**config.mk**
```make
export PLATFORM = asap7
export DESIGN_NAME = muldiv_unit
export DESIGN_NICKNAME = d
export VERILOG_FILES = /design/src/rtl/muldiv_unit.sv
export SDC_FILE = /design/constraint.sdc
export NUM_CORES = 1
export LEC_CHECK = 0
export ABC_AREA = 1
export BUFFER_PORTS_ARGS = -buffer_cell BUFx2_ASAP7_75t_R
export CORE_MARGIN = 1.2
export CORE_UTILIZATION = 56
export CORNER = TC
export DETAILED_ROUTE_END_ITERATION = 8
export PLACE_DENSITY_LB_ADDON = 0.12
export SETUP_SLACK_MARGIN = 2.0
export SYNTH_ARGS = -nofsm -noshare
export SYNTH_HDL_FRONTEND = slang
export SYNTH_SLANG_ARGS = --single-unit
```
**constraint.sdc**
```tcl
# times in ps, capacitances in fF
create_clock -name clk -period 410 [get_ports clk]
set_input_delay 82 -clock clk [delete_from_list [all_inputs] [get_ports clk]]
set_output_delay 82 -clock clk [all_outputs]
set_load 2 [all_outputs]
```
**src/rtl/muldiv_unit.sv**
```systemverilog
// Iterative radix-2 multiply/divide unit with MIPS-style HI/LO result registers.
// One shift-add or restoring-divide step per clock; result committed on entry to DONE.
module muldiv_unit #(
  parameter int unsigned WIDTH = 32
) (
  input  logic             clk,
  input  logic             reset,
  input  logic             start,
  input  logic [1:0]       op,
  input  logic [WIDTH-1:0] a,
  input  logic [WIDTH-1:0] b,
  input  logic             hi_we,
  input  logic             lo_we,
  input  logic [WIDTH-1:0] wdata,
  output logic             busy,
  output logic             done,
  output logic             div_by_zero,
  output logic [WIDTH-1:0] hi,
  output logic [WIDTH-1:0] lo
);

  localparam int unsigned CW = $clog2(WIDTH + 1);

  localparam logic [1:0] IDLE = 2'd0;
  localparam logic [1:0] RUN  = 2'd1;
  localparam logic [1:0] DONE = 2'd2;

  logic [1:0]         state_q;
  logic [CW-1:0]      cnt_q;
  logic [1:0]         op_q;
  logic [2*WIDTH-1:0] acc_q;
  logic [WIDTH-1:0]   opnd_q;
  logic [WIDTH-1:0]   a_q;
  logic               neg_q;
  logic               neg_rem_q;
  logic               dz_q;
  logic [WIDTH-1:0]   hi_q;
  logic [WIDTH-1:0]   lo_q;

  logic               sa, sb;
  logic [WIDTH-1:0]   mag_a, mag_b;
  logic [WIDTH:0]     sum;
  logic [WIDTH:0]     trial;
  logic [2*WIDTH-1:0] mul_next, div_next;
  logic [2*WIDTH-1:0] prod;
  logic [WIDTH-1:0]   quo, rem;
  logic               opnd_zero;

  always_comb begin
    sa    = op[0] & a[WIDTH-1];
    sb    = op[0] & b[WIDTH-1];
    mag_a = sa ? -a : a;
    mag_b = sb ? -b : b;

    // Multiply: acc = {partial product, remaining multiplier bits}, shifting right.
    sum      = {1'b0, acc_q[2*WIDTH-1:WIDTH]} + {1'b0, opnd_q};
    mul_next = acc_q[0] ? {sum, acc_q[WIDTH-1:1]} : {1'b0, acc_q[2*WIDTH-1:1]};

    // Divide: acc = {partial remainder, remaining dividend bits}, shifting left.
    trial    = acc_q[2*WIDTH-1:WIDTH-1] - {1'b0, opnd_q};
    div_next = trial[WIDTH] ? {acc_q[2*WIDTH-2:0], 1'b0}
                            : {trial[WIDTH-1:0], acc_q[WIDTH-2:0], 1'b1};

    prod      = neg_q ? -acc_q : acc_q;
    quo       = neg_q ? -acc_q[WIDTH-1:0] : acc_q[WIDTH-1:0];
    rem       = neg_rem_q ? -acc_q[2*WIDTH-1:WIDTH] : acc_q[2*WIDTH-1:WIDTH];
    opnd_zero = (opnd_q == '0);
  end

  always_ff @(posedge clk) begin
    if (reset) begin
      state_q   <= IDLE;
      cnt_q     <= '0;
      op_q      <= '0;
      acc_q     <= '0;
      opnd_q    <= '0;
      a_q       <= '0;
      neg_q     <= 1'b0;
      neg_rem_q <= 1'b0;
      dz_q      <= 1'b0;
      hi_q      <= '0;
      lo_q      <= '0;
    end else begin
      if (state_q != RUN) begin
        if (hi_we) hi_q <= wdata;
        if (lo_we) lo_q <= wdata;
      end
      case (state_q)
        RUN: begin
          if (cnt_q == CW'(WIDTH)) begin
            state_q <= DONE;
            if (!op_q[1]) begin
              hi_q <= prod[2*WIDTH-1:WIDTH];
              lo_q <= prod[WIDTH-1:0];
            end else if (opnd_zero) begin
              hi_q <= a_q;
              lo_q <= '1;
              dz_q <= 1'b1;
            end else begin
              hi_q <= rem;
              lo_q <= quo;
            end
          end else begin
            acc_q <= op_q[1] ? div_next : mul_next;
            cnt_q <= cnt_q + CW'(1);
          end
        end
        default: begin
          if (start) begin
            state_q   <= RUN;
            op_q      <= op;
            acc_q     <= {{WIDTH{1'b0}}, (op[1] ? mag_a : mag_b)};
            opnd_q    <= op[1] ? mag_b : mag_a;
            a_q       <= a;
            neg_q     <= sa ^ sb;
            neg_rem_q <= sa;
            cnt_q     <= '0;
            dz_q      <= 1'b0;
          end else begin
            state_q <= IDLE;
          end
        end
      endcase
    end
  end

  assign busy        = (state_q == RUN);
  assign done        = (state_q == DONE);
  assign div_by_zero = dz_q;
  assign hi          = hi_q;
  assign lo          = lo_q;

endmodule

```
== Word-level counts from Yosys, hierarchy flattened ==
Index checks and enable logic that the tools add are counted.
Word-level totals
  logic and storage cells: 72
  bits in registers: 205
  input bits: 103
  output and inout bits: 67
Operators by class
  reductions and logical operators: 5
  muxes and demuxes: 36
  equality and inequality tests: 8
  add/subtract/negate cells: 8
  bitwise logic cells: 4
Operators with widths (number)
  $mux W32: 18
  $mux W64: 7
  $neg A32 Y32: 4
  $neg A64 Y64: 1
  $add A32 B32 Y33: 1
  $sub A33 B32 Y33: 1
  $logic_not A32 Y1: 1
  $mux W6: 3
  $ne A2 B1 Y1 const B: 4
  $add A6 B1 Y6 const B: 1
  $eq A6 B6 Y1 const B: 1
  $mux W1: 6
  $mux W2: 2
  $reduce_and A2 Y1: 2
  $reduce_and A4 Y1: 1
  $and A1 B1 Y1: 2
  $eq A2 B1 Y1 const B: 1
  $eq A2 B2 Y1 const B: 1
  $ne A2 B2 Y1 const B: 1
  $reduce_bool A2 Y1: 1
  $not A1 Y1: 1
  $xor A1 B1 Y1: 1

== Logic depth before layout (Yosys ltp) ==
Gate-level depths: netlist of run 1.
  word-level depth: 6
  gate-level depth with buffers: 18

== Worst setup path before layout of run 1 ==
No wires, ideal clock.
  kind: register to register
  from: register opnd_q[1]
  to: register acc_q[63]
  data arrival time: 396.9 ps
  setup slack: -8.4 ps
  data required time: 388.5 ps
  stages on the path, launching flop included: 18
  cells stage by stage: DFFHQNx1 > BUFx2 > INVx1 > FAx1 > INVx1 > NOR2x1 > OAI21x1 > OAI21x1 > NAND2x1 > AOI21x1 > OAI21x1 > NAND2x2 > INVx3 > BUFx12f > NOR2x1 > NOR2x1 > OAI21x1 > AOI21x1
Between the ends
  word-level cells in the longest chain between the ends: 5
  elaborated cells between the ends (all ways): 7
  classes of those cells: 2 x add/sub; 5 x mux
Ends and longest elaborated chain
  from (decl): line 32  | logic [WIDTH-1:0] opnd_q;
  from (signal assigned): line 113  | opnd_q <= op[1] ? mag_b : mag_a;
  $sub A33 B32 Y33 / $add A32 B32 Y33 (equally long branches): line 60, 56
  $mux W64, on equally long branches: line 61, 57
  $mux W64 *: line 104  | acc_q <= op_q[1] ? div_next : mul_next;
  $mux W64 *: line 90  | if (cnt_q == CW'(WIDTH)) begin
  $mux W64 *: line 88  | case (state_q)
  to (signal assigned): line 104
  to (signal assigned): line 112  | acc_q <= {{WIDTH{1'b0}}, (op[1] ? mag_a : mag_b)};
  to (decl): line 31  | logic [2*WIDTH-1:0] acc_q;
Mark *: on every way between the ends. The rest lies on a longest branch, timed or not. The select of a mux whose other input is x is not followed.
A chain may end at the register's enable or synchronous reset.

== Worst setup path after layout of run 1 ==
  from: register acc_q[31]
  to: register acc_q[39]
Between the ends
  word-level cells in the longest chain between the ends: 5
Ends and longest elaborated chain
  $sub A33 B32 Y33: line 60  | trial = acc_q[2*WIDTH-1:WIDTH-1] - {1'b0, opnd_q};
  $mux W64: line 61  | div_next = trial[WIDTH] ? {acc_q[2*WIDTH-2:0], 1'b0}
  $mux W64: line 104
  $mux W64: line 90
  $mux W64: line 88
No other way between the ends. The select of a mux whose other input is x is not followed.

==> results of run 1 <==
stage by stage:
step / utilization (%) / hold WS, ps / TNS (ps) / power (mW) / cell area, um^2
global route: 61.5 / 16.2 / -163 / 2.76 / 376
detailed placement: 60.1 / 52.7 / -3.66 / 2.14 / 367
floorplan: - / 50.4 / 0 / 1.88 / 348
CTS: 61.2 / 15.5 / 0 / 2.66 / 373
global placement: 60.1 / 52.3 / 0 / 2.13 / 367
finish: 61.5 / 18.9 / 0 / 2.71 / 376
critical path: cells and delay by family, from the launching register on:
family	cells	cell delay, ps
AO/OA/AOI/OAI	6	105
adder cells (fa/ha/maj)	1	32
AND/OR/NAND/NOR	6	126
buffers and inverters	3	63
flip-flops	1	57
layer usage:
| layer | share of wire, % | vias to the layer above | global-route usage [%] |
|---|---|---|---|
| M1 | - | 10800 | - |
| M2 | 34 | 16500 | 42.5 |
| M3 | 45 | 2860 | 34.2 |
| M4 | 18 | 238 | 7.28 |
| M5 | 2.7 | 8 | 2.74 |
| M6 | 0.0087 | 4 | 0 |
| M7 | 0.10 | - | 0.128 |
state kept, by name, indices dropped and copies added, names as in the netlist:
| signal | flops |
|---|---|
| neg_rem_q | 1 |
| hi | 32 |
| op_q | 1 |
| a_q | 32 |
| state_q | 2 |
| lo | 32 |
| neg_q | 1 |
| opnd_q | 32 |
| cnt_q | 6 |
| div_by_zero | 1 |
| acc_q | 64 |
worst max path at each step:
| stage | endpoint | slack, ps | from |
|---|---|---|---|
| 2_1_floorplan | acc_q[0] | 6 | acc_q[31] |
| 5_1_grt | acc_q[62] | -9 | acc_q[31] |
| 4_1_cts | acc_q[54] | 1 | acc_q[31] |
| 6_report | acc_q[39] | 2 | acc_q[31] |
| 3_5_place_dp | acc_q[35] | -3 | acc_q[35] |
| 3_3_place_gp | acc_q[0] | 5 | acc_q[31] |
cells in the final DEF, fill, tap and decap left out, types with 8 or more instances in the layout:
cell type | netlist | routed
DFFHQNx2 | 0 | 10
BUFx3 | 31 | 185
AOI22x1 | 25 | 25
INVx2 | 15 | 21
AO22x1 | 15 | 15
XOR2x2 | 152 | 152
NOR2x1 | 275 | 274
OR2x2 | 14 | 14
XNOR2x1 | 12 | 12
AND2x2 | 141 | 141
XNOR2x2 | 43 | 43
NAND2x2 | 9 | 11
NAND2x1 | 328 | 326
INVx1 | 388 | 381
AND3x1 | 59 | 59
NOR2x2 | 7 | 8
AO21x1 | 302 | 302
DFFHQNx1 | 204 | 193
AND4x1 | 43 | 43
NAND3x1 | 41 | 41
OA21x2 | 137 | 137
MAJx2 | 8 | 8
AOI211x1 | 29 | 29
OR3x1 | 35 | 35
OA211x2 | 44 | 44
AOI21x1 | 327 | 327
OAI22x1 | 8 | 8
BUFx6f | 7 | 20
BUFx16f | 0 | 12
OAI21x1 | 255 | 255
BUFx2 | 156 | 168
OR4x1 | 8 | 8
layout make-up:
class | count | area, um^2 | share of cell area, %
flip-flops and latches | 204 | 59.7 | 15.9
repair buffers | 381 | 32.7 | 8.70
well taps | 182 | 5.31 | 1.41
clock buffers | 21 | 5.66 | 1.51
inverters | 407 | 18.3 | 4.87
multi-input cells | 2349 | 253 | 67.5
clock inverters | 4 | 0.598 | 0.159
power by group:
part           switching, mW  internal [mW]
sequential            0.0530          0.654
combinational          0.878          0.589
clock                  0.237          0.295
what timing repair did:
action                                  CTS  global route
hold buffers                              0             0
setup buffers                             2            17
pin swaps                                 1            25
endpoints found under the setup margin   25            40
gates resized for setup                   2            19
endpoints found under the hold margin     0             0
logic make-up (layout without fill, tap and decap cells):
family | after synthesis | in the layout | share of synthesized area [%]
AO/OA/AOI/OAI | 1156 | 1156 | 36.7
AND/OR/NAND/NOR | 976 | 976 | 26.1
buffers and inverters | 615 | 813 | 10.1
XOR/XNOR | 207 | 207 | 9.60
flip-flops | 204 | 204 | 17.1
adder cells (fa/ha/maj) | 10 | 10 | 0.419
==> results.txt, run 1 <==
Status: completed
Final #Nets: 3463
F_max: 2.45 GHz
Non-Filler Instances: 3548
Critical path class: reg -> reg
Synth Instances: 3168
Syn Area/Cell: 0.110 um^2
Yosys cell types: 44
WL per Instance: 3.22 um
Total die area: 746 um^2
Row Count: 91
H-tree depth: 1
Total track usage: 17.8%
Clk slew on worst S/H paths: 17 ps
Reg2Reg Launch Point: acc_q[31]
Clock root cell: BUFx8
I/O pins: 170
Synthesis-to-layout area growth: 8.03%
Depth of the worst hold-timing path: 2
Post-route ant nets: 0
Pwr dens: 7210 nW/um^2
Grt ovf: 0
Detailed-route DRC error count: 0
PortBufs: 169
Drt first pass iters: 5
Cell chain of the critical path: INVx2 -> NOR2x1 -> FAx1 -> BUFx3 -> OAI21x1 -> AOI21x1 -> NAND2x1 -> AOI21x1 -> OAI21x1 -> NAND3x1 -> NAND2x2 -> INVx4 -> NAND2x2 -> NOR2x1 -> OAI21x1 -> AOI21x1
Final Hold Viols: 0
Arrival time at the worst endpoint: 472 ps
Vias/cell: 8.57
Vias in the first global route: 25300
Clock sinks: 204
Dpl ws: -2.70 ps
Flop-to-flop setup slack: 2 ps
Worst slew pin tran: 280 ps
M4 WL: 2.06 mm
Diode count: 0
Share of the synthesized area in the top cell type: 17.1%
Ys async rst share: 0%
Max-cap violations: 0
Worst VDD drop: 3.58 mV
Dominant synthesized flop cell: DFFHQNx1
Final slew viol count: 0
Share of post-route cells with drive strength above 1: 29.8%
Critical Path End Type: flop
Relative slew slack: 12.6%
RD Place Congestion: 0.695
WP data required: 474 ps
Core area: 610 um^2
Via count: 30400
Clock buffer depth: 3
Commonest cells in the synthesized netlist: 388 x INVx1, 328 x NAND2x1, 327 x AOI21x1
Crit start category: flop
Top cells by area, synth: DFFHQNx1 17%, AOI21x1 11%, OAI21x1 8.6%, NAND2x1 8.3%, AO21x1 7.6%
Worst hold endpoint: cnt_q[1]
RSZ-0062 raised after global routing: true
DRT Wirelength: 11.4 mm
Largest net degree at the start of global routing: 82
LEAKAGE: 350 nW
Most frequent cell after synthesis: INVx1
Period utilization: 99.5%
Synth area leader: DFFHQNx1
Cell depth of the worst flop-to-flop path: 16
Crit path largest cell delay: 57 ps
Starting DRT DRC Count: 643
Endpoints failing setup: 0
Syn Nets: 3273
Die H: 27.3 um
Final setup margin: 1.89 ps
Clock Latency Late Sink: 85 ps
Seq/Total Area, Yosys: 17.1%
DIE WIDTH: 27.3 um
Fillers: 3442
CTS tree: built
CP Max Fanout: 8
Clock period minus worst slack: 408 ps
First-pass GRT wire length: 16.0 mm
M3 Routed Length: 5.19 mm
CTS Buf Count: 15
Worst clock skew: 7.54 ps
Placed Instances: 3504
Mapped cell area: 348 um^2
RR Endpoint: acc_q[39]
Min-delay src: reset
Starting Density: 57.0%
YS warnings: 1
Worst Hold Class: in -> reg
Flip-flop and latch count after synthesis: 204
Post-DP HPWL: 9.49 mm
Max stage delay cell, worst path: DFFHQNx1
M2 WL: 3.87 mm
Power figures use the tool's default switching activity.
==> inputs of run 2 (changes only) <==
- clock period: 410 -> 430 ps (I/O delays scaled with it)
==> run 2 against run 1 <==
Net effect: the flow now finishes with violations (slew limit); clock-buffer cell count decreased by 1; combinational power decreased by 5%; worst setup slack improved by 2.8 ps; final area decreased by 1.1%; utilization decreased by 0.68 points; clock skew increased by 4.5 ps; global-route usage decreased by 0.20 points; clock power decreased by 3%; sequential cell count unchanged; critical path depth unchanged; die area unchanged; non-clock buffer count decreased by 46; critical path type unchanged.
==> results.txt, run 2 (synthesized netlist as in run 1, its figures left out) <==
DRT Wirelength: 11.2 mm (-1.7%)
Largest net degree at the start of global routing: 142 (+73%)
Crit-path most repeated cell: OAI21x1
Worst VDD drop: 3.04 mV (-15%)
RSZ-0062 raised after global routing: true
Sum Neg Setup Slack: 0 ps (unchanged)
Max stage delay cell, worst path: DFFHQNx1
Clock buffer depth: 3 (unchanged)
Most common cell after layout, fill and taps aside: INVx1
Starting DRT DRC Count: 463 (-28%)
Cell chain of the critical path: INVx1 -> NOR2x1 -> FAx1 -> INVx1 -> NOR2x1 -> OAI21x1 -> OAI21x1 -> NAND2x1 -> AOI21x1 -> OAI21x1 -> NAND2x2 -> BUFx6f -> NAND2x1 -> AOI21x1 -> OAI21x1 -> AOI21x1
CP top delay family: compound AO/OA/AOI/OAI gates
Max reg flops: 64 (unchanged)
Clock sinks: 204 (unchanged)
First-pass GRT wire length: 15.9 mm (-0.71%)
Max-cap violations: 0 (unchanged)
I/O pins: 170 (unchanged)
Period utilization: 98.9% (-0.63 points)
Total track usage: 17.6% (-0.20 points)
Post-route ant nets: 0 (unchanged)
RD Place Congestion: 0.717 (+3.3%)
Final hold slack: 26.1 ps (+7.13 ps)
Fillers: 3443 (+0.029%)
Synthesis-to-layout area growth: 6.84%
Crit start category: flop
Relative slew slack: -9.78% (-22 points)
Via count: 30000 (-1.5%)
LEAKAGE: 341 nW (-2.5%)
Clock Latency Late Sink: 90 ps (+5 ps)
Post-DP HPWL: 9.25 mm (-2.5%)
Worst slew pin tran: 351 ps (+71.7 ps)
Starting Density: 57.0% (unchanged)
Diode count: 0 (unchanged)
Grt ovf: 0 (unchanged)
Drt first pass iters: 5 (unchanged)
Crit path largest cell delay: 53 ps (-3 ps)
DIE WIDTH: 27.3 um (unchanged)
Critical Path End Type: flop
Most flops, register: acc_q
CP bufs+invs: 3 (unchanged)
Pwr dens: 6950 nW/um^2 (-3.6%)
Post-layout instance area: 371 um^2 (-1.1%)
Final slew viol count: 71 (+71)
Status: finished, violations left
Clock root cell: BUFx8
Worst Hold Class: in -> reg
Arrival time at the worst endpoint: 491 ps (+18 ps)
PortBufs: 169 (unchanged)
Failing checks: slew limit
Total die area: 746 um^2 (unchanged)
Row Count: 91 (unchanged)
WP data required: 495 ps (+21 ps)
Die H: 27.3 um (unchanged)
WL per Instance: 3.21 um (-0.39%)
F_max: 2.35 GHz (-4.0%)
Post-Place Cell Area: 363 um^2 (-1.0%)
Worst clock skew: 12.0 ps (+4.47 ps)
Detailed-route DRC error count: 0 (unchanged)
Critical path class: reg -> reg
Most frequent cells in the layout: 384 x INVx1, 327 x AOI21x1, 323 x NAND2x1
Vias in the first global route: 25400 (+0.43%)
Vias/cell: 8.55 (-0.24%)
Final Hold Viols: 0 (unchanged)
Core area: 610 um^2 (unchanged)
CP Max Fanout: 9 (+1)
CTS tree: built
H-tree depth: 1 (unchanged)
Endpoints failing setup: 0 (unchanged)
CTS Buf Count: 15 (unchanged)
Clk slew on worst S/H paths: 16 ps (about the same)
Clock period minus worst slack: 425 ps (+17.2 ps)
Final #Nets: 3417 (-1.3%)
Share of post-route cells with drive strength above 1: 28.7% (-1.0 points)
## run 2: path summary, 6_finish.rpt
path	startpoint	end	depth (start not counted)	slack, ps
hold reg to reg	a_q[7]	a_q[7]	1	52
setup / recovery	acc_q[31]	acc_q[47]	16	5
hold / removal	a[2]	a_q[2]	2	26
setup reg to reg	acc_q[31]	acc_q[47]	16	5
## run 2: report_power, final
part	switching, mW	total, mW	leakage [nW]	internal, mW
sequential	0.0527	0.675	46.1	0.623
clock	0.238	0.518	9.44	0.280
combinational	0.831	1.39	285	0.556
total	1.12	2.58	341	1.46
## run 2: metrics by stage
step	setup slack, ps	std cells	power, mW	util [%]
after floorplan	11.6	3168	1.79	-
after global placement	21.1	3466	2.01	59.5
after detailed placement	16.3	3466	2.02	59.5
after CTS	10.9	3492	2.52	60.6
after global routing	-9.03	3503	2.64	60.9
final	4.70	3503	2.58	60.9
## run 2: per-layer routing
layer,vias up,routed length [um],GRT usage (%),part of all wire (%)
M1,10700,-,-,-
M2,16300,3850,41.7,34
M3,2663,5170,34.1,46
M4,232,1930,7.21,17
M5,10,278,2.51,2.5
M6,0,18,0.108,0.16
M7,-,0,0,0
## run 2: what timing repair did
item | CTS | global route
hold buffers | 0 | 0
setup buffers | 0 | 10
gates resized for setup | 0 | 17
setup endpoints to repair | 0 | 32
## run 2: cell type report
class | count | area, um^2 | share of cell area (%)
multi-input combinational | 2349 | 254 | 68.3
sequential | 204 | 59.6 | 16.0
timing repair buffer | 335 | 28.2 | 7.60
inverter | 407 | 18.2 | 4.91
clock buffer | 20 | 5.51 | 1.48
tap | 182 | 5.31 | 1.43
clock inverter | 6 | 0.889 | 0.239
